This design was run with a modified .lib file in place of the original IHP SG13G2 PDK's. Gate delays, capacitances and power were changed (see the excerpt below), so these are not the results of the original IHP SG13G2. The PDK's .lef, .gds and wire RC files are unchanged.

$ cat config.mk
export PLATFORM = ihp-sg13g2
export DESIGN_NAME = segment_scan_driver
export DESIGN_NICKNAME = d
export VERILOG_FILES = /design/src/rtl/seg_pkg.sv /design/src/rtl/seg_glyph_decoder.sv /design/src/rtl/segment_scan_driver.sv
export SDC_FILE = /design/constraint.sdc
export NUM_CORES = 1
export LEC_CHECK = 0
export BUFFER_PORTS_ARGS = -buffer_cell sg13g2_buf_2
export CAP_MARGIN = 10
export CELL_PAD_IN_SITES_DETAIL_PLACEMENT = 1
export CELL_PAD_IN_SITES_GLOBAL_PLACEMENT = 2
export CORE_MARGIN = 22
export CORE_UTILIZATION = 45
export CTS_CLUSTER_SIZE = 6
export DETAILED_ROUTE_END_ITERATION = 7
export LIB_FILES = /design/modified/sg13g2_stdcell_typ_1p20V_25C.lib
export PLACE_DENSITY_LB_ADDON = 0.12
export SLEW_MARGIN = 20
export SYNTH_ARGS = -nofsm -noshare
export SYNTH_HDL_FRONTEND = slang
export SYNTH_HIERARCHICAL = 1
export SYNTH_SLANG_ARGS = --single-unit
$ cat constraint.sdc
create_clock -name clk -period 2.5 [get_ports clk]
set_clock_uncertainty 0.05 [all_clocks]
set_input_delay 0.375 -clock clk [delete_from_list [all_inputs] [get_ports clk]]
set_output_delay 0.375 -clock clk [all_outputs]
set_load 0.005 [all_outputs]
$ cat src/rtl/seg_pkg.sv
// Shared 7-segment glyph constants, active-low {dp,g,f,e,d,c,b,a} with the dp bit off.
package seg_pkg;

  localparam logic [7:0] SEG_BLANK = 8'hFF;
  localparam logic [7:0] SEG_0     = 8'hC0;
  localparam logic [7:0] SEG_1     = 8'hF9;
  localparam logic [7:0] SEG_2     = 8'hA4;
  localparam logic [7:0] SEG_3     = 8'hB0;
  localparam logic [7:0] SEG_4     = 8'h99;
  localparam logic [7:0] SEG_5     = 8'h92;
  localparam logic [7:0] SEG_6     = 8'h82;
  localparam logic [7:0] SEG_7     = 8'hF8;
  localparam logic [7:0] SEG_8     = 8'h80;
  localparam logic [7:0] SEG_9     = 8'h90;
  localparam logic [7:0] SEG_A     = 8'h88;
  localparam logic [7:0] SEG_B     = 8'h83;
  localparam logic [7:0] SEG_C     = 8'hC6;
  localparam logic [7:0] SEG_D     = 8'hA1;
  localparam logic [7:0] SEG_E     = 8'h86;
  localparam logic [7:0] SEG_F     = 8'h8E;

endpackage

$ cat src/rtl/seg_glyph_decoder.sv
// Combinational nibble-to-glyph decode; codes 10-15 blank unless hex_en is set.
module seg_glyph_decoder
  import seg_pkg::*;
(
  input  logic [3:0] code,
  input  logic       hex_en,
  output logic [6:0] seg_c
);

  logic [6:0] hex_glyph;

  always_comb begin
    seg_c     = SEG_BLANK[6:0];
    hex_glyph = SEG_BLANK[6:0];
    case (code)
      4'h0: seg_c = SEG_0[6:0];
      4'h1: seg_c = SEG_1[6:0];
      4'h2: seg_c = SEG_2[6:0];
      4'h3: seg_c = SEG_3[6:0];
      4'h4: seg_c = SEG_4[6:0];
      4'h5: seg_c = SEG_5[6:0];
      4'h6: seg_c = SEG_6[6:0];
      4'h7: seg_c = SEG_7[6:0];
      4'h8: seg_c = SEG_8[6:0];
      4'h9: seg_c = SEG_9[6:0];
      4'hA: hex_glyph = SEG_A[6:0];
      4'hB: hex_glyph = SEG_B[6:0];
      4'hC: hex_glyph = SEG_C[6:0];
      4'hD: hex_glyph = SEG_D[6:0];
      4'hE: hex_glyph = SEG_E[6:0];
      default: hex_glyph = SEG_F[6:0];
    endcase
    if (code > 4'd9) begin
      seg_c = hex_en ? hex_glyph : SEG_BLANK[6:0];
    end
  end

endmodule

$ cat src/rtl/segment_scan_driver.sv
// Time-multiplexed common-anode 7-segment scanner with double-buffered digits,
// leading-zero suppression, per-digit blink and a frame tick.
module segment_scan_driver
  import seg_pkg::*;
#(
  parameter int unsigned NUM_DIGITS   = 4,
  parameter int unsigned SCAN_DIV     = 50000,
  parameter int unsigned BLINK_FRAMES = 64,
  parameter bit          HEX_EN       = 1'b1
) (
  input  logic                    clk,
  input  logic                    reset,
  input  logic                    enable,
  input  logic                    load,
  input  logic [4*NUM_DIGITS-1:0] digits_in,
  input  logic [NUM_DIGITS-1:0]   dp_in,
  input  logic                    lz_en,
  input  logic [NUM_DIGITS-1:0]   blink_mask,
  output logic [7:0]              segment_code,
  output logic [NUM_DIGITS-1:0]   anode,
  output logic                    frame_tick
);

  localparam int unsigned DW    = 4 * NUM_DIGITS;
  localparam int unsigned CNT_W = $clog2(SCAN_DIV);
  localparam int unsigned IDX_W = $clog2(NUM_DIGITS);
  localparam int unsigned BLK_W = (BLINK_FRAMES > 1) ? $clog2(BLINK_FRAMES) : 1;

  localparam logic [CNT_W-1:0] CNT_LAST = CNT_W'(SCAN_DIV - 1);
  localparam logic [IDX_W-1:0] IDX_LAST = IDX_W'(NUM_DIGITS - 1);
  localparam logic [BLK_W-1:0] BLK_LAST = BLK_W'(BLINK_FRAMES - 1);

  logic [CNT_W-1:0]      cnt_q, cnt_d;
  logic [IDX_W-1:0]      idx_q, idx_d;
  logic [BLK_W-1:0]      blk_cnt_q, blk_cnt_d;
  logic                  blink_phase_q, blink_phase_d;
  logic [DW-1:0]         pend_dig_q, pend_dig_d, act_dig_q, act_dig_d;
  logic [NUM_DIGITS-1:0] pend_dp_q, pend_dp_d, act_dp_q, act_dp_d;
  logic [7:0]            seg_q, seg_d;
  logic [NUM_DIGITS-1:0] anode_q, anode_d;
  logic                  frame_tick_q, frame_tick_d;

  logic [3:0] cur_code_c;
  logic [6:0] glyph_c;
  logic       upper_zero_c, blink_off_c, blank_c, frame_end_c;

  seg_glyph_decoder u_glyph (
    .code   (cur_code_c),
    .hex_en (HEX_EN),
    .seg_c  (glyph_c)
  );

  // Digit under scan and whether it and every more significant digit are zero.
  always_comb begin
    cur_code_c   = act_dig_q[{idx_q, 2'b00} +: 4];
    upper_zero_c = 1'b1;
    for (int unsigned k = 0; k < NUM_DIGITS; k++) begin
      if (IDX_W'(k) >= idx_q && act_dig_q[4*k +: 4] != 4'd0) begin
        upper_zero_c = 1'b0;
      end
    end
    blink_off_c = blink_mask[idx_q] & blink_phase_q;
    blank_c     = blink_off_c | (lz_en & (idx_q != '0) & upper_zero_c);
  end

  always_comb begin
    cnt_d         = cnt_q;
    idx_d         = idx_q;
    blk_cnt_d     = blk_cnt_q;
    blink_phase_d = blink_phase_q;
    pend_dig_d    = pend_dig_q;
    pend_dp_d     = pend_dp_q;
    act_dig_d     = act_dig_q;
    act_dp_d      = act_dp_q;
    seg_d         = SEG_BLANK;
    anode_d       = '1;
    frame_tick_d  = 1'b0;
    frame_end_c   = enable && (cnt_q == CNT_LAST) && (idx_q == IDX_LAST);

    if (load) begin
      pend_dig_d = digits_in;
      pend_dp_d  = dp_in;
    end

    if (enable) begin
      if (cnt_q == CNT_LAST) begin
        cnt_d = '0;
        idx_d = (idx_q == IDX_LAST) ? '0 : idx_q + IDX_W'(1);
      end else begin
        cnt_d = cnt_q + CNT_W'(1);
      end
      seg_d   = {~(act_dp_q[idx_q] & ~blink_off_c), blank_c ? SEG_BLANK[6:0] : glyph_c};
      anode_d = ~(NUM_DIGITS'(1) << idx_q);
    end

    // A load coinciding with the frame boundary goes straight to the active buffer.
    if (frame_end_c) begin
      frame_tick_d = 1'b1;
      act_dig_d    = pend_dig_d;
      act_dp_d     = pend_dp_d;
      if (blk_cnt_q == BLK_LAST) begin
        blk_cnt_d     = '0;
        blink_phase_d = ~blink_phase_q;
      end else begin
        blk_cnt_d = blk_cnt_q + BLK_W'(1);
      end
    end
  end

  always_ff @(posedge clk or posedge reset) begin
    if (reset) begin
      cnt_q         <= '0;
      idx_q         <= '0;
      blk_cnt_q     <= '0;
      blink_phase_q <= 1'b0;
      pend_dig_q    <= '0;
      pend_dp_q     <= '0;
      act_dig_q     <= '0;
      act_dp_q      <= '0;
      seg_q         <= SEG_BLANK;
      anode_q       <= '1;
      frame_tick_q  <= 1'b0;
    end else begin
      cnt_q         <= cnt_d;
      idx_q         <= idx_d;
      blk_cnt_q     <= blk_cnt_d;
      blink_phase_q <= blink_phase_d;
      pend_dig_q    <= pend_dig_d;
      pend_dp_q     <= pend_dp_d;
      act_dig_q     <= act_dig_d;
      act_dp_q      <= act_dp_d;
      seg_q         <= seg_d;
      anode_q       <= anode_d;
      frame_tick_q  <= frame_tick_d;
    end
  end

  assign segment_code = seg_q;
  assign anode        = anode_q;
  assign frame_tick   = frame_tick_q;

endmodule

$ cat ihp-sg13g2_excerpts/config.mk
# From ihp-sg13g2/config.mk (excerpt)
# A value set with ?= is a default, which the design's own settings replace.
export DONT_USE_CELLS += \
sg13g2_lgcp_1 \
sg13g2_sighold \
sg13g2_slgcp_1 \
sg13g2_dfrbp_2
export MIN_ROUTING_LAYER    ?= Metal2
export MAX_ROUTING_LAYER    ?= Metal5
$ cat ihp-sg13g2_excerpts/tech.lef
# From ihp-sg13g2/lef/sg13g2_tech.lef (excerpt)
LAYER Metal1
  TYPE ROUTING ;
  DIRECTION HORIZONTAL ;
  PITCH 0.42 ;
  WIDTH 0.16 ;
END Metal1
LAYER Metal2
  TYPE ROUTING ;
  DIRECTION VERTICAL ;
  PITCH 0.48 ;
  WIDTH 0.20 ;
END Metal2
LAYER Metal3
  TYPE ROUTING ;
  DIRECTION HORIZONTAL ;
  PITCH 0.42 ;
  WIDTH 0.20 ;
END Metal3
LAYER Metal4
  TYPE ROUTING ;
  DIRECTION VERTICAL ;
  PITCH 0.48 ;
  WIDTH 0.20 ;
END Metal4
LAYER Metal5
  TYPE ROUTING ;
  DIRECTION HORIZONTAL ;
  PITCH 0.42 ;
  WIDTH 0.20 ;
END Metal5
# From ihp-sg13g2/lef/sg13g2_stdcell.lef (excerpt)
SITE CoreSite
  CLASS CORE ;
  SIZE 0.48 BY 3.78 ;
END CoreSite
$ cat ihp-sg13g2_excerpts/setRC.tcl
# From ihp-sg13g2/setRC.tcl (excerpt)
# Resistance in kohm and capacitance in pF, per um of wire. Final timing uses extracted values instead.
set_layer_rc -layer Metal2 -resistance 2.53519E-03 -capacitance 1.69121E-04
set_layer_rc -layer Metal3 -resistance 1.54329E-03 -capacitance 1.82832E-04
set_layer_rc -layer Metal4 -resistance 6.31424E-04 -capacitance 1.66454E-04
set_layer_rc -layer Metal5 -resistance 6.84051E-04 -capacitance 8.57431E-05
set_wire_rc -signal -resistance 2.07259E-03 -capacitance 1.73072E-04
set_wire_rc -clock -resistance 2.48603E-03 -capacitance 1.44812E-04
$ cat ihp-sg13g2_excerpts/modified/cells.lib
/* Modified .lib (not the original IHP SG13G2 values) */
/* Excerpt of the modified library that the flow read. Cells: for some kinds of gate, the type with
   the most instances after synthesis of run 1. Some cells of the worst setup path after layout of
   run 1 are included. Delay tables are given for some arcs of that path, cut to the rows and
   columns near its slews and loads. Of an arc's conditions, only those that set its delay on the
   path are kept. The other tables are samples, cut to their first index points. Everything else is
   left out. */
/* /design/modified/sg13g2_stdcell_typ_1p20V_25C.lib (modified) */
library (sg13g2_stdcell_typ_1p20V_25C) {
  delay_model : table_lookup;
  capacitive_load_unit (1,pf);
  leakage_power_unit : "1pW";
  time_unit : "1ns";
  voltage_unit : "1V";
  input_threshold_pct_fall : 50;
  input_threshold_pct_rise : 50;
  nom_voltage : 1.2;
  output_threshold_pct_fall : 50;
  output_threshold_pct_rise : 50;
  slew_lower_threshold_pct_fall : 20;
  slew_lower_threshold_pct_rise : 20;
  slew_upper_threshold_pct_fall : 80;
  slew_upper_threshold_pct_rise : 80;
  power_lut_template (POWER_7x7ds1) {
    variable_1 : input_transition_time;
    variable_2 : total_output_net_capacitance;
  }
  lu_table_template (TIMING_DELAY_7x7ds1) {
    variable_1 : input_net_transition;
    variable_2 : total_output_net_capacitance;
  }
  power_lut_template (passive_POWER_7x1ds1) {
    variable_1 : input_transition_time;
  }
  cell (sg13g2_a21oi_1) {
    area : 9.072;
    cell_leakage_power : 113.332;
    pin (Y) {
      direction : "output";
      function : "!((A1*A2)+B1)";
      max_capacitance : 0.3;
      timing () {
        related_pin : "A1";
        timing_sense : negative_unate;
        timing_type : combinational;
        cell_rise (TIMING_DELAY_7x7ds1) {
          index_1 ("0.0186, 0.0966");
          index_2 ("0.001, 0.0234, 0.039");
          values ( \
            "0.027677, 0.105435, 0.158554", \
            "0.0428622, 0.124586, 0.177955" \
          );
        }
      }
    }
    pin (A1) {
      direction : "input";
      capacitance : 0.00280295;
    }
    pin (A2) {
      direction : "input";
      capacitance : 0.00283603;
    }
    pin (B1) {
      direction : "input";
      capacitance : 0.00267681;
    }
  }
  cell (sg13g2_and2_1) {
    area : 9.072;
    cell_leakage_power : 77.0616;
    pin (X) {
      direction : "output";
      function : "(A*B)";
      max_capacitance : 0.3;
      timing () {
        related_pin : "A";
        timing_sense : positive_unate;
        timing_type : combinational;
        cell_rise (TIMING_DELAY_7x7ds1) {
          index_1 ("0.0186, 0.0966, 0.174");
          index_2 ("0.001, 0.0234");
          values ( \
            "0.0344747, 0.0702426", \
            "0.0512133, 0.0874874", \
            "0.0621977, 0.0989014" \
          );
        }
      }
    }
    pin (A) {
      direction : "input";
      capacitance : 0.00195777;
    }
    pin (B) {
      direction : "input";
      capacitance : 0.00195281;
    }
  }
  cell (sg13g2_buf_1) {
    area : 7.2576;
    cell_leakage_power : 89.3568;
    pin (X) {
      direction : "output";
      function : "A";
      max_capacitance : 0.3;
      timing () {
        related_pin : "A";
        timing_sense : positive_unate;
        timing_type : combinational;
        cell_fall (TIMING_DELAY_7x7ds1) {
          index_1 ("0.0186, 0.0966");
          index_2 ("0.001, 0.0234, 0.039");
          values ( \
            "0.0447936, 0.0917073, 0.121358", \
            "0.0726591, 0.120816, 0.150522" \
          );
        }
      }
    }
    pin (A) {
      direction : "input";
      capacitance : 0.00224076;
    }
  }
  cell (sg13g2_dfrbpq_1) {
    area : 48.9888;
    cell_leakage_power : 372.677;
    pin (Q) {
      direction : "output";
      function : "IQ";
      max_capacitance : 0.3;
      timing () {
        related_pin : "CLK";
        timing_sense : non_unate;
        timing_type : rising_edge;
        cell_fall (TIMING_DELAY_7x7ds1) {
          index_1 ("0.0186, 0.0966");
          index_2 ("0.0234, 0.039");
          values ( \
            "0.17775, 0.207171", \
            "0.209825, 0.239363" \
          );
        }
      }
    }
    pin (CLK) {
      direction : "input";
      capacitance : 0.00254811;
      internal_power () {
        rise_power (passive_POWER_7x1ds1) {
          index_1 ("0.0186, 0.0966");
          values ( \
            "0.00883744, 0.0085284" \
          );
        }
      }
    }
    pin (D) {
      direction : "input";
      capacitance : 0.00130605;
    }
    pin (RESET_B) {
      direction : "input";
      capacitance : 0.00467973;
    }
    ff (IQ,IQN) {
      clear : "RESET_B'";
      clocked_on : "CLK";
      next_state : "D";
    }
  }
  cell (sg13g2_inv_1) {
    area : 5.4432;
    cell_leakage_power : 68.6735;
    pin (Y) {
      direction : "output";
      function : "!(A)";
      max_capacitance : 0.3;
      timing () {
        related_pin : "A";
        timing_sense : negative_unate;
        timing_type : combinational;
        cell_rise (TIMING_DELAY_7x7ds1) {
          index_1 ("0.0186, 0.0966");
          index_2 ("0.001, 0.0234, 0.039");
          values ( \
            "0.0199478, 0.08235, 0.124293", \
            "0.0386384, 0.123558, 0.167172" \
          );
        }
      }
    }
    pin (A) {
      direction : "input";
      capacitance : 0.00246601;
    }
  }
  cell (sg13g2_mux2_1) {
    area : 18.144;
    cell_leakage_power : 187.218;
    pin (X) {
      direction : "output";
      function : "(!S*A0)+(S*A1)";
      max_capacitance : 0.3;
      internal_power () {
        related_pin : "S";
        rise_power (POWER_7x7ds1) {
          index_1 ("0.0186, 0.0966, 0.174");
          index_2 ("0.001, 0.0234");
          values ( \
            "0.008986, 0.0093628", \
            "0.00889558, 0.00925326", \
            "0.00886469, 0.00915228" \
          );
        }
      }
    }
    pin (A0) {
      direction : "input";
      capacitance : 0.00222444;
    }
    pin (A1) {
      direction : "input";
      capacitance : 0.00230769;
    }
    pin (S) {
      direction : "input";
      capacitance : 0.00404025;
    }
  }
  cell (sg13g2_mux2_2) {
    area : 19.9584;
    pin (X) {
      direction : "output";
      function : "(!S*A0)+(S*A1)";
      max_capacitance : 0.6;
      timing () {
        related_pin : "S";
        timing_sense : positive_unate;
        timing_type : combinational;
        when : "(!A0 * A1)";
        cell_fall (TIMING_DELAY_7x7ds1) {
          index_1 ("0.0186, 0.0966, 0.174");
          index_2 ("0.001, 0.0468, 0.078");
          values ( \
            "0.1009, 0.162316, 0.191743", \
            "0.125408, 0.18682, 0.216488", \
            "0.144286, 0.206518, 0.236244" \
          );
        }
      }
    }
    pin (A0) {
      direction : "input";
      capacitance : 0.00221766;
    }
    pin (A1) {
      direction : "input";
      capacitance : 0.00230022;
    }
    pin (S) {
      direction : "input";
      capacitance : 0.00403374;
    }
  }
  cell (sg13g2_nand2_1) {
    area : 7.2576;
    cell_leakage_power : 63.3716;
    pin (Y) {
      direction : "output";
      function : "!(A*B)";
      max_capacitance : 0.3;
    }
    pin (A) {
      direction : "input";
      capacitance : 0.00225103;
    }
    pin (B) {
      direction : "input";
      capacitance : 0.00232293;
    }
  }
  cell (sg13g2_nand2_2) {
    area : 10.8864;
    pin (Y) {
      direction : "output";
      function : "!(A*B)";
      max_capacitance : 0.6;
      timing () {
        related_pin : "B";
        timing_sense : negative_unate;
        timing_type : combinational;
        cell_fall (TIMING_DELAY_7x7ds1) {
          index_1 ("0.0966, 0.174, 0.3294, 0.6408");
          index_2 ("0.001, 0.0468, 0.078");
          values ( \
            "0.0453108, 0.134421, 0.187515", \
            "0.0558738, 0.159345, 0.214845", \
            "0.0690758, 0.200266, 0.262428", \
            "0.0862277, 0.264239, 0.34056" \
          );
        }
      }
    }
    pin (A) {
      direction : "input";
      capacitance : 0.00436146;
    }
    pin (B) {
      direction : "input";
      capacitance : 0.00445624;
    }
  }
  cell (sg13g2_nand4_1) {
    area : 10.8864;
    pin (Y) {
      direction : "output";
      function : "!(A*B*C*D)";
      max_capacitance : 0.3;
      timing () {
        related_pin : "D";
        timing_sense : negative_unate;
        timing_type : combinational;
        cell_fall (TIMING_DELAY_7x7ds1) {
          index_1 ("0.0186, 0.0966");
          index_2 ("0.001, 0.0234");
          values ( \
            "0.0655355, 0.206103", \
            "0.0859473, 0.229088" \
          );
        }
      }
    }
    pin (A) {
      direction : "input";
      capacitance : 0.0022394;
    }
    pin (B) {
      direction : "input";
      capacitance : 0.00234807;
    }
    pin (C) {
      direction : "input";
      capacitance : 0.00236267;
    }
    pin (D) {
      direction : "input";
      capacitance : 0.00233949;
    }
  }
  cell (sg13g2_nor2_1) {
    area : 7.2576;
    cell_leakage_power : 50.5833;
    pin (Y) {
      direction : "output";
      function : "!(A+B)";
      max_capacitance : 0.3;
    }
    pin (A) {
      direction : "input";
      capacitance : 0.00270621;
    }
    pin (B) {
      direction : "input";
      capacitance : 0.00259796;
    }
  }
  cell (sg13g2_nor4_2) {
    area : 21.7728;
    pin (Y) {
      direction : "output";
      function : "!(A+B+C+D)";
      max_capacitance : 0.6;
      timing () {
        related_pin : "A";
        timing_sense : negative_unate;
        timing_type : combinational;
        cell_rise (TIMING_DELAY_7x7ds1) {
          index_1 ("0.0186, 0.0966, 0.174");
          index_2 ("0.001, 0.0468");
          values ( \
            "0.0722826, 0.250974", \
            "0.088829, 0.267878", \
            "0.0996541, 0.280575" \
          );
        }
      }
      timing () {
        related_pin : "D";
        timing_sense : negative_unate;
        timing_type : combinational;
        cell_rise (TIMING_DELAY_7x7ds1) {
          index_1 ("0.0186, 0.0966, 0.174");
          index_2 ("0.001, 0.0468, 0.078");
          values ( \
            "0.0404728, 0.220944, 0.341006", \
            "0.0562492, 0.237595, 0.358121", \
            "0.0678665, 0.255343, 0.375753" \
          );
        }
      }
    }
    pin (A) {
      direction : "input";
      capacitance : 0.0051254;
    }
    pin (B) {
      direction : "input";
      capacitance : 0.00508827;
    }
    pin (C) {
      direction : "input";
      capacitance : 0.00504813;
    }
    pin (D) {
      direction : "input";
      capacitance : 0.00492523;
    }
  }
  cell (sg13g2_o21ai_1) {
    area : 9.072;
    cell_leakage_power : 146.902;
    pin (Y) {
      direction : "output";
      function : "!((A1+A2)*B1)";
      max_capacitance : 0.3;
      timing () {
        related_pin : "A1";
        timing_sense : negative_unate;
        timing_type : combinational;
        cell_rise (TIMING_DELAY_7x7ds1) {
          index_1 ("0.0186, 0.0966");
          index_2 ("0.001, 0.0234");
          values ( \
            "0.0601573, 0.201264", \
            "0.0858135, 0.230429" \
          );
        }
      }
    }
    pin (A1) {
      direction : "input";
      capacitance : 0.00276467;
    }
    pin (A2) {
      direction : "input";
      capacitance : 0.00273929;
    }
    pin (B1) {
      direction : "input";
      capacitance : 0.0026319;
    }
  }
  cell (sg13g2_or2_1) {
    area : 9.072;
    cell_leakage_power : 76.9797;
    pin (X) {
      direction : "output";
      function : "(A+B)";
      max_capacitance : 0.3;
      timing () {
        related_pin : "A";
        timing_sense : positive_unate;
        timing_type : combinational;
        cell_rise (TIMING_DELAY_7x7ds1) {
          index_1 ("0.0186, 0.0966, 0.174");
          index_2 ("0.001, 0.0234, 0.039");
          values ( \
            "0.05073, 0.110107, 0.149197", \
            "0.0841774, 0.144025, 0.183163", \
            "0.105747, 0.166378, 0.205478" \
          );
        }
      }
    }
    pin (A) {
      direction : "input";
      capacitance : 0.00209844;
    }
    pin (B) {
      direction : "input";
      capacitance : 0.00195255;
    }
  }
  cell (sg13g2_tiehi) {
    area : 7.2576;
    cell_leakage_power : 45.8722;
    pin (L_HI) {
      direction : "output";
      function : "1";
    }
  }
  cell (sg13g2_xnor2_1) {
    area : 14.5152;
    cell_leakage_power : 235.668;
    pin (Y) {
      direction : "output";
      function : "!(A^B)";
      max_capacitance : 0.3;
      timing () {
        related_pin : "A";
        timing_sense : non_unate;
        timing_type : combinational;
        cell_rise (TIMING_DELAY_7x7ds1) {
          index_1 ("0.0186, 0.0966, 0.174");
          index_2 ("0.001, 0.0234");
          values ( \
            "0.0407971, 0.139811", \
            "0.0614534, 0.163937", \
            "0.0742854, 0.184775" \
          );
        }
      }
      internal_power () {
        related_pin : "B";
        rise_power (POWER_7x7ds1) {
          index_1 ("0.0186, 0.0966, 0.174");
          index_2 ("0.001, 0.0234");
          values ( \
            "0.00747738, 0.0074463", \
            "0.00716042, 0.00730861", \
            "0.00716567, 0.00732172" \
          );
        }
      }
    }
    pin (A) {
      direction : "input";
      capacitance : 0.00500339;
    }
    pin (B) {
      direction : "input";
      capacitance : 0.0045286;
    }
  }
}
Results with the modified .lib:
# Use of the excerpt's cells after synthesis of run 1
# synth_cells_by_type
lib_cell	n	total_area_um2
dfrbpq_1	78	3821.1
mux2_1	39	707.6
nor2_1	22	159.7
inv_1	22	119.8
xnor2_1	19	275.8
nand2_1	11	79.8
nand4_1	10	108.9
buf_1	7	50.8
o21ai_1	6	54.4
a21oi_1	5	45.4
and2_1	5	45.4
nor4_2	2	43.5
or2_1	2	18.1
mux2_2	1	20.0
nand2_2	1	10.9
tiehi	1	7.3
other types (17)	62	927.0
total	293	6495.4

# Slew, load and delay along the final worst setup path of run 1
# With extracted wires. A load is pins plus wire; the timer also models wire resistance, so a delay can differ from the table's value at that load.
# layout_launch
path_kind	register -> register
launch_clk_at_ns	0.2766
# layout_path_arcs
lib_cell	arc	edge_in_out	input_wire_delay_ns	in_slew_ns	load_cap_pF	cell_delay_ns
dfrbpq_1	CLK -> Q	rise -> fall	0.0000	0.0265	0.0242	0.1825
nor4_2	A -> Y	fall -> rise	0.0001	0.0681	0.0048	0.0977
nand4_1	D -> Y	rise -> fall	0.0000	0.0699	0.0054	0.1066
nor4_2	D -> Y	fall -> rise	0.0000	0.0792	0.0342	0.1836
nand2_2	B -> Y	rise -> fall	0.0008	0.2181	0.0142	0.0916
buf_1	A -> X	fall -> fall	0.0001	0.0583	0.0348	0.1277
buf_1	A -> X	fall -> fall	0.0009	0.0964	0.0377	0.1475
mux2_2	S -> X	fall -> fall	0.0004	0.1039	0.0018	0.1282
# layout_capture
t_arrival_ns	1.3443
required_ns	2.6305
path_slack_ns	1.2862

Results with the modified .lib:
==> metrics.md, run 1 <==
| Metric | Value |
|---|---|
| Top FF cell, synth | `dfrbpq_1` |
| Drt drc | `0` |
| Post-route ant nets | `0` |
| Final setup viols | `0` |
| Root buffer cell | `buf_4` |
| Post-Syn Area | `6496 um2` |
| Number of global-route vias before repair | `2531` |
| Clock-pin slew on the worst setup and hold paths | `0.03 ns` |
| Maxcap violations | `0` |
| Fin area | `7292 um2` |
| Leak pwr | `341.7 nW` |
| Number of buffers and inverters on the critical path | `2` |
| Post-synth cell types | `33` |
| Post-DP HPWL | `7.694 mm` |
| # Taps | `0` |
| Post-synth top cells | `78 x dfrbpq_1, 39 x mux2_1, 22 x inv_1, 22 x nor2_1, 19 x xnor2_1` |
| First-pass GRT wire length | `16.21 mm` |
| Placed inst area | `6882 um2` |
| Worst VDD drop | `5.749 mV` |
| TritonCTS sink count | `78` |
| Cell row count | `31` |
| Initial core utilization | `46.19%` |
| Final Critical Period | `1.214 ns` |
| Post-synth top area cell | `dfrbpq_1` |
| Mean post-synth cell area | `22.17 um2` |
| GRT Overall Usage | `5.464%` |
| Number of antenna violations at the first check in global routing | `0` |
| Synth-to-layout area growth | `12.26%` |
| CTS tree | `built` |
| Pre-CTS setup slack | `1.205 ns` |
| Antenna cell count | `0` |
| Crit share post-route | `48.55%` |
| Hold-fix buffers, CTS | `0` |
| Via count | `2260` |
| H-tree levels | `4` |
| DR WL/cell | `27.25 um` |
| WS Path Type | `flop to flop` |
| Detailed router's first-iteration violation count | `98` |
| Status | `finished, violations left` |
| Fraction of layout instances using a drive strength above 1 | `17.98%` |
| Failing checks | `fanout limit` |
| Min setup slack post-route | `1.286 ns` |
| Gpl congestion | `0.4924` |
| Pwr Density | `317.2 nW/um2` |
| Count leader, synth | `dfrbpq_1` |
| Chip width | `164.1 um` |
| Total core area | `14060 um2` |
| Clock Path Buffers | `2` |
| F_max | `0.8238 GHz` |
| Worst hold path type | `input pin to flop` |
| Family with the most delay on the worst path | `simple AND/OR/NAND/NOR gates` |
| Slew HR | `87.95%` |
| Layout fillers | `873` |
| Ys Warns | `4` |
| Unrepaired setup endpoints after global routing | `no` |
| WP data required | `2.63 ns` |
| Top cell type's share of synthesized area | `58.83%` |
| CTS Buf Count | `17` |
| Fin. max-slew vios | `0` |
| I/O Buffers | `41` |
| Slowest-stage cell, CP | `dfrbpq_1` |
| Final hold vios | `0` |
| Die height | `164.1 um` |
| Startpoint Class | `flop` |
| Remaining Overflow, GRT | `0` |
| Crit path capture type | `flop` |
| Crit path max fanout | `8` |
| Resized cells post-CTS | `0` |
| Reg-to-reg slack, setup | `1.29 ns` |
| Setup bufs post-CTS | `0` |
| Die area | `26940 um2` |
| Storage cell area | `3821 um2` |
| Total negative setup slack | `0 ns` |
| Drt pass-1 iters | `4` |
| WP data arrival | `1.34 ns` |
| Sequential share of the synthesized area | `58.83%` |
| Routed Wire Length | `10.00 mm` |
| Routed vias/inst | `6.158` |
| Worst-Margin Slew | `0.3022 ns` |
| Area occupied by multi-input gates | `2351 um2` |
| Synth area leaders | `dfrbpq_1 59%, mux2_1 11%, xnor2_1 4.2%` |
| Post-Synthesis Cells | `293` |
| Slowest stage delay, CP | `0.18 ns` |
| Nets@finish | `396` |
| Pwr Total | `2.313 mW` |
| Top Ports | `42` |
| Seq cells post-synth | `78` |
| Worst-path cell chain | `nor4_2 > nand4_1 > nor4_2 > nand2_2 > buf_1 > buf_1 > mux2_2` |
| Clock Latency Late Sink | `0.28 ns` |
| Largest net degree at the start of global routing | `17` |
| Max-fanout violation count | `1` |
metal layers:
layer | up-vias | global-route usage [%] | routed length (um)
Metal5 | - | 0 | 0
Metal4 | 0 | 0 | 6
Metal3 | 4 | 9.342 | 4936
Metal2 | 1033 | 12.92 | 5059
Metal1 | 1223 | - | -
power breakdown:
part / internal, mW / total, mW / switching (mW)
sequential: 1.43 / 1.48 / 0.0439
combinational: 0.0647 / 0.120 / 0.0556
clock: 0.415 / 0.716 / 0.301
total: 1.91 / 2.31 / 0.400
flip-flops by register name (all words and copies together), names as in the netlist:
signal / cells
act_dig_q: 16
act_dp_q: 4
frame_tick: 1
idx_q: 2
blk_cnt_q: 6
pend_dig_q: 16
segment_code: 8
pend_dp_q: 4
blink_phase_q: 1
anode: 4
cnt_q: 16
through the flow:
stage                     hold WS [ns]  util (%)  std cells
after CTS                       0.1499     51.86        367
final                           0.1645     51.86        367
after floorplan                 0.1575         -        296
after global routing            0.1386     51.86        367
after detailed placement        0.1701     48.94        348
after global placement          0.1673     48.94        348
placed cells by master (no fill, tap or decap), drive strengths merged:
master and count:
xor2 6, and3 3, or2 2, dfrbpq 78, nand4 10, nor2b 7
nand3 7, buf 85, inv 23, and4 3, tiehi 4, a21o 3
nand2b 3, or4 1, a21oi 5, nand2 12, nor2 22, nor3 4
o21ai 6, xnor2 19, mux4 6, a221oi 4, mux2 40, a22oi 3
nor4 6, and2 5
worst paths after layout:
check	depth (start not counted)	endpoint	startpoint
worst max register to register	7	act_dig_q[15]	cnt_q[4]
worst max-delay path	7	act_dig_q[15]	cnt_q[4]
max in group asynchronous	5	segment_code[2]	reset
worst min-delay path	2	cnt_q[0]	enable
worst min register to register	1	blk_cnt_q[3]	blk_cnt_q[3]
min in group asynchronous	2	pend_dp_q[2]	reset
logic make-up (layout without fill, tap and decap cells):
| group | after synthesis | in the layout | share of synthesized area [%] |
|---|---|---|---|
| compound gates | 21 | 21 | 3.518 |
| mux | 46 | 46 | 14.72 |
| simple gates | 85 | 85 | 12.37 |
| buf+inv | 37 | 108 | 4.860 |
| other cells | 1 | 4 | 0.1117 |
| xor+xnor | 25 | 25 | 5.587 |
| flops | 78 | 78 | 58.83 |
cell type report:
| cell class | count | area share (%) |
|---|---|---|
| clock buffers | 19 | 5.623 |
| inverters | 23 | 1.742 |
| multi-input cells | 177 | 32.25 |
| flip-flops and latches | 78 | 52.40 |
| tie cells | 4 | 0.3981 |
| repair buffers | 66 | 7.589 |
Power figures use the tool's default switching activity.
==> run 2, diff against run 1 <==
- CORE_UTILIZATION: 45 -> 42
- clock period: 2.5 -> 1.25 ns (I/O delays scaled with it)
Results with the modified .lib:
==> metrics.md, run 2 (same netlist as run 1, synthesis figures left out) <==
| Metric | Value |
|---|---|
| Most common cell after layout, fill and taps aside | `dfrbpq_1` |
| Maxcap violations | `0` |
| Total core area | `14980 um2` |
| Pwr Density | `633.6 nW/um2` |
| Most frequent cells in the layout | `78 x dfrbpq_1, 47 x buf_2, 39 x mux2_1` |
| Final hold vios | `0` |
| CTS tree | `built` |
| Synth-to-layout area growth | `12.77%` |
| Clock Latency Late Sink | `0.28 ns` |
| Final Critical Period | `1.035 ns` |
| Die height | `168.4 um` |
| Routed Wire Length | `10.49 mm` |
| WS Path Type | `flop to flop` |
| Drt pass-1 iters | `5` |
| WP data required | `1.38 ns` |
| Hold Startpoint | `digits_in[10]` |
| Largest net degree at the start of global routing | `17` |
| FF-to-FF Start | `idx_q[1]` |
| Clock-pin slew on the worst setup and hold paths | `0.03 ns` |
| Unrepaired setup endpoints after global routing | `no` |
| Worst hold path type | `input pin to flop` |
| Initial core utilization | `43.36%` |
| I/O Buffers | `41` |
| Startpoint Class | `flop` |
| Failing checks | `fanout limit` |
| Crit share post-route | `82.77%` |
| Final setup viols | `0` |
| F_max | `0.9665 GHz` |
| TritonCTS sink count | `78` |
| Crit path max fanout | `7` |
| Nets@finish | `397` |
| CTS Buf Count | `17` |
| Resized cells post-CTS | `0` |
| Antenna cell count | `0` |
| Root buffer cell | `buf_4` |
| Via count | `2302` |
| Storage cell area | `3821 um2` |
| Final std cells w/o fill | `368` |
| Leak pwr | `389.1 nW` |
| Top Ports | `42` |
| Die area | `28350 um2` |
| Worst-Margin Slew | `0.3071 ns` |
| Status | `finished, violations left` |
| GRT Overall Usage | `5.397%` |
| Slew HR | `87.75%` |
| Routed vias/inst | `6.255` |
| Detailed router's first-iteration violation count | `114` |
| Layout fillers | `926` |
| CP Launch Point | `idx_q[1]` |
| Max-fanout violation count | `1` |
| Post-route ant nets | `0` |
| Pwr Total | `4.641 mW` |
| Crit path capture type | `flop` |
| H-tree levels | `4` |
| Chip width | `168.4 um` |
| First-pass GRT wire length | `16.89 mm` |
| Hold-fix buffers, CTS | `0` |
| WP data arrival | `1.16 ns` |
| DR WL/cell | `28.51 um` |
| Cell row count | `32` |
| Gpl congestion | `0.5118` |
| Biggest regs | `act_dig_q (16), cnt_q (16), pend_dig_q (16)` |
| Fin. max-slew vios | `0` |
| # Taps | `0` |
| Number of global-route vias before repair | `2571` |
| Area occupied by multi-input gates | `2351 um2` |
| Number of antenna violations at the first check in global routing | `0` |
| Fraction of layout instances using a drive strength above 1 | `19.57%` |
| Remaining Overflow, GRT | `0` |
| Total negative setup slack | `0 ns` |
| Placed cell count | `349` |
| Drt drc | `0` |
| Setup bufs post-CTS | `0` |
| Worst VDD drop | `6.358 mV` |
| Clock Path Buffers | `2` |
| Post-DP HPWL | `8.065 mm` |
==> run 2: metal layers <==
metal | up-vias | wire, um | track usage, %
Metal1 | 1227 | - | -
Metal5 | - | 0 | 0
Metal3 | 12 | 4972 | 8.963
Metal4 | 0 | 74 | 0
Metal2 | 1063 | 5443 | 13.08
==> run 2: path summary, 6_finish.rpt <==
path                                        end  slack [ns]  cells after the start
worst min-delay path             pend_dig_q[10]        0.02                      2
worst max register to register  segment_code[3]        0.22                      7
worst min register to register     blk_cnt_q[2]        0.18                      1
worst max-delay path            segment_code[3]        0.22                      7
max in group asynchronous         pend_dig_q[9]        0.75                      4
min in group asynchronous          pend_dp_q[1]        0.10                      2
==> run 2: power breakdown <==
| part | internal [mW] | switching (mW) |
|---|---|---|
| Combinational | 0.132 | 0.111 |
| Clock | 0.831 | 0.614 |
| Sequential | 2.86 | 0.0893 |
==> run 2: critical path: stages, from the launching register on <==
cell      delay [ns]
dfrbpq_1        0.24
buf_2           0.13
mux4_1          0.16
buf_1           0.12
nor2_1          0.08
a22oi_1         0.04
o21ai_1         0.08
nor2_1          0.03
==> run 2: area by class of cell <==
class                           count  share of cell area (%)
Multi-Input combinational cell    177                   32.10
Inverter                           23                   1.759
Sequential cell                    78                   52.17
Timing Repair Buffer               67                   7.976
Clock buffer                       19                   5.598
Tie cell                            4                  0.3963
==> run 2: through the flow <==
step	instance area [um2]	util (%)	setup WS [ns]	hold slack [ns]
3_5_place_dp	6915	46.16	0.2080	0.1670
2_1_floorplan	6519	-	0.2479	0.1575
5_1_grt	7325	48.90	0.1243	0.0005815
6_report	7325	48.90	0.2153	0.02424
3_3_place_gp	6915	46.16	0.2181	0.1691
4_1_cts	7325	48.90	0.2035	0.01356
==> run 3, diff against run 2 <==
- ABC_AREA: unset -> 1
- CORE_UTILIZATION: 42 -> 40
- clock period: 1.25 -> 1.1 ns (I/O delays scaled with it)
Results with the modified .lib:
==> metrics.md, run 3 <==
| Metric | Value |
|---|---|
| Worst-Margin Slew | `0.1779 ns` |
| Clock Path Buffers | `2` |
| Post-synth top area cell | `dfrbpq_1` |
| Fin area | `8027 um2` |
| Post-synth cell types | `30` |
| CTS Buf Count | `17` |
| Slew HR | `92.91%` |
| WP data arrival | `1.11 ns` |
| Most frequent cells in the layout | `78 x dfrbpq_1, 53 x buf_2, 49 x nor2_1` |
| First-pass GRT wire length | `19.09 mm` |
| Crit path capture type | `flop` |
| Antenna cell count | `0` |
| Worst-path cell chain | `buf_2 > nor2_1 > a22oi_1 > nand3_1 > buf_2 > nand2_1 > nor2b_1 > a21oi_1 > nand2_2 > nor2_1` |
| Mean post-synth cell area | `17.56 um2` |
| Die area | `30220 um2` |
| Maxcap violations | `0` |
| Wire length on Metal4 | `97 um` |
| Status | `finished, violations left` |
| Pwr Density | `671.4 nW/um2` |
| Storage cell area | `3821 um2` |
| Final Critical Period | `0.9933 ns` |
| Routed vias/inst | `5.604` |
| Most common cell after layout, fill and taps aside | `dfrbpq_1` |
| Hold Worst Slack | `0.04646 ns` |
| Slowest-stage cell, CP | `dfrbpq_1` |
| Routed Wire Length | `11.91 mm` |
| Wire length on Metal3 | `5.244 mm` |
| TritonCTS sink count | `78` |
| Drt pass-1 iters | `4` |
| GRT Overall Usage | `5.559%` |
| Number of global-route vias before repair | `3035` |
| Sequential share of the synthesized area | `56.68%` |
| Leak pwr | `427.6 nW` |
| Top Ports | `42` |
| Synth-to-layout area growth | `19.05%` |
| Chip width | `173.8 um` |
| Gpl congestion | `0.5063` |
| Post-Syn Area | `6742 um2` |
| Worst hold path type | `input pin to flop` |
| Ys Warns | `4` |
| DR WL/cell | `24.20 um` |
| Fraction of layout instances using a drive strength above 1 | `22.76%` |
| Seq cells post-synth | `78` |
| Nets@finish | `521` |
| Final setup viols | `0` |
| Fin. max-slew vios | `0` |
| Initial core utilization | `40.48%` |
| Biggest regs | `act_dig_q (16), cnt_q (16), pend_dig_q (16)` |
| Crit share post-route | `90.30%` |
| Synth area leaders | `dfrbpq_1 57%, mux2_1 5.4%, nor2_1 5.4%` |
| Area occupied by multi-input gates | `2462 um2` |
| WS Path Type | `flop to flop` |
| Drt drc | `0` |
| F_max | `1.007 GHz` |
| I/O Buffers | `41` |
| Failing checks | `fanout limit` |
| Top FF cell, synth | `dfrbpq_1` |
| Number of antenna violations at the first check in global routing | `0` |
| Setup bufs post-CTS | `0` |
| Remaining Overflow, GRT | `0` |
| Worst VDD drop | `5.621 mV` |
| Detailed router's first-iteration violation count | `100` |
| Root buffer cell | `buf_4` |
| Post-Synthesis Cells | `384` |
| Unrepaired setup endpoints after global routing | `no` |
| Placed inst area | `7261 um2` |
| Top cell type's share of synthesized area | `56.68%` |
| Via count | `2757` |
| Largest net degree at the start of global routing | `17` |
| H-tree levels | `4` |
| CTS tree | `built` |
| Family with the most delay on the worst path | `simple AND/OR/NAND/NOR gates` |
| Slowest stage delay, CP | `0.17 ns` |
| Max-fanout violation count | `1` |
| Post-DP HPWL | `9.117 mm` |
| Layout fillers | `1117` |
| Total negative setup slack | `0 ns` |
| Cell row count | `34` |
| Post-route ant nets | `0` |
| Total core area | `16660 um2` |
| Number of buffers and inverters on the critical path | `2` |
| Post-synth top cells | `78 x dfrbpq_1, 50 x nor2_1, 42 x inv_1` |
| # Taps | `0` |
| Die height | `173.8 um` |
| Clock-pin slew on the worst setup and hold paths | `0.03 ns` |
| Crit path max fanout | `7` |
| Final hold vios | `0` |
| Clock Latency Late Sink | `0.27 ns` |
| Startpoint Class | `flop` |
| WL Metal2 | `6.564 mm` |
| WP data required | `1.22 ns` |
| Count leader, synth | `dfrbpq_1` |
-- run 3: area by class of cell --
type,count,share of cell area (%)
inverter,54,4.137
tie,2,0.1808
multi-input combinational,244,30.67
timing repair buffer,95,12.30
clock buffer,19,5.108
sequential,78,47.60
-- run 3: repair_timing --
| action | in CTS | in global routing |
|---|---|---|
| hold endpoints to repair | 14 | 9 |
| hold buffers | 12 | 9 |
| resized for setup | 0 | 5 |
| endpoints found under the setup margin | 0 | 7 |
-- run 3: cell families after synthesis --
family,count (synthesis),share of synthesized area (%)
flops,78,56.68
simple gates,166,21.53
buf+inv,61,6.809
xor+xnor,9,1.938
mux,20,5.382
other cells,1,0.1076
compound gates,49,7.557
-- run 3: worst paths after layout --
| kind | startpoint | end | slack (ns) | depth (start not counted) |
|---|---|---|---|---|
| min | blink_mask[3] | segment_code[7] | 0.05 | 5 |
| min reg2reg | blk_cnt_q[2] | blk_cnt_q[2] | 0.17 | 2 |
| max reg2reg | idx_q[0] | segment_code[1] | 0.11 | 10 |
| max | idx_q[0] | segment_code[1] | 0.11 | 10 |
| min in group asynchronous | reset | blk_cnt_q[2] | 0.08 | 2 |
| max in group asynchronous | reset | act_dig_q[6] | 0.63 | 4 |
-- run 3: through the flow --
stage               instances  util (%)  setup slack (ns)  power, mW
floorplan                 385         -            0.1204      3.596
global placement          452     43.59            0.1029      3.725
detailed placement        452     43.59           0.01359      3.742
CTS                       483     47.23          0.008098      5.445
global route              492     48.19          0.003445      5.639
finish                    492     48.19            0.1067      5.389
-- run 3: routing by layer --
metal / GRT usage, % / share of wire, % / vias up
Metal4: 0 / 0.81 / 0
Metal3: 8.997 / 44 / 20
Metal1: - / - / 1526
Metal2: 13.80 / 55 / 1211
Metal5: 0 / 0 / -
-- run 3: worst min-delay path, cell delays in order --
cell,delay [ns]
buf_2,0.05
a22oi_1,0.03
a21oi_1,0.04
nor2_1,0.02
and2_1,0.03
-- run 3: where the power goes --
part           total (mW)  switching (mW)  internal [mW]
combinational       0.435           0.216          0.219
clock                1.64           0.691          0.943
sequential           3.32          0.0850           3.23
total                5.39           0.992           4.40
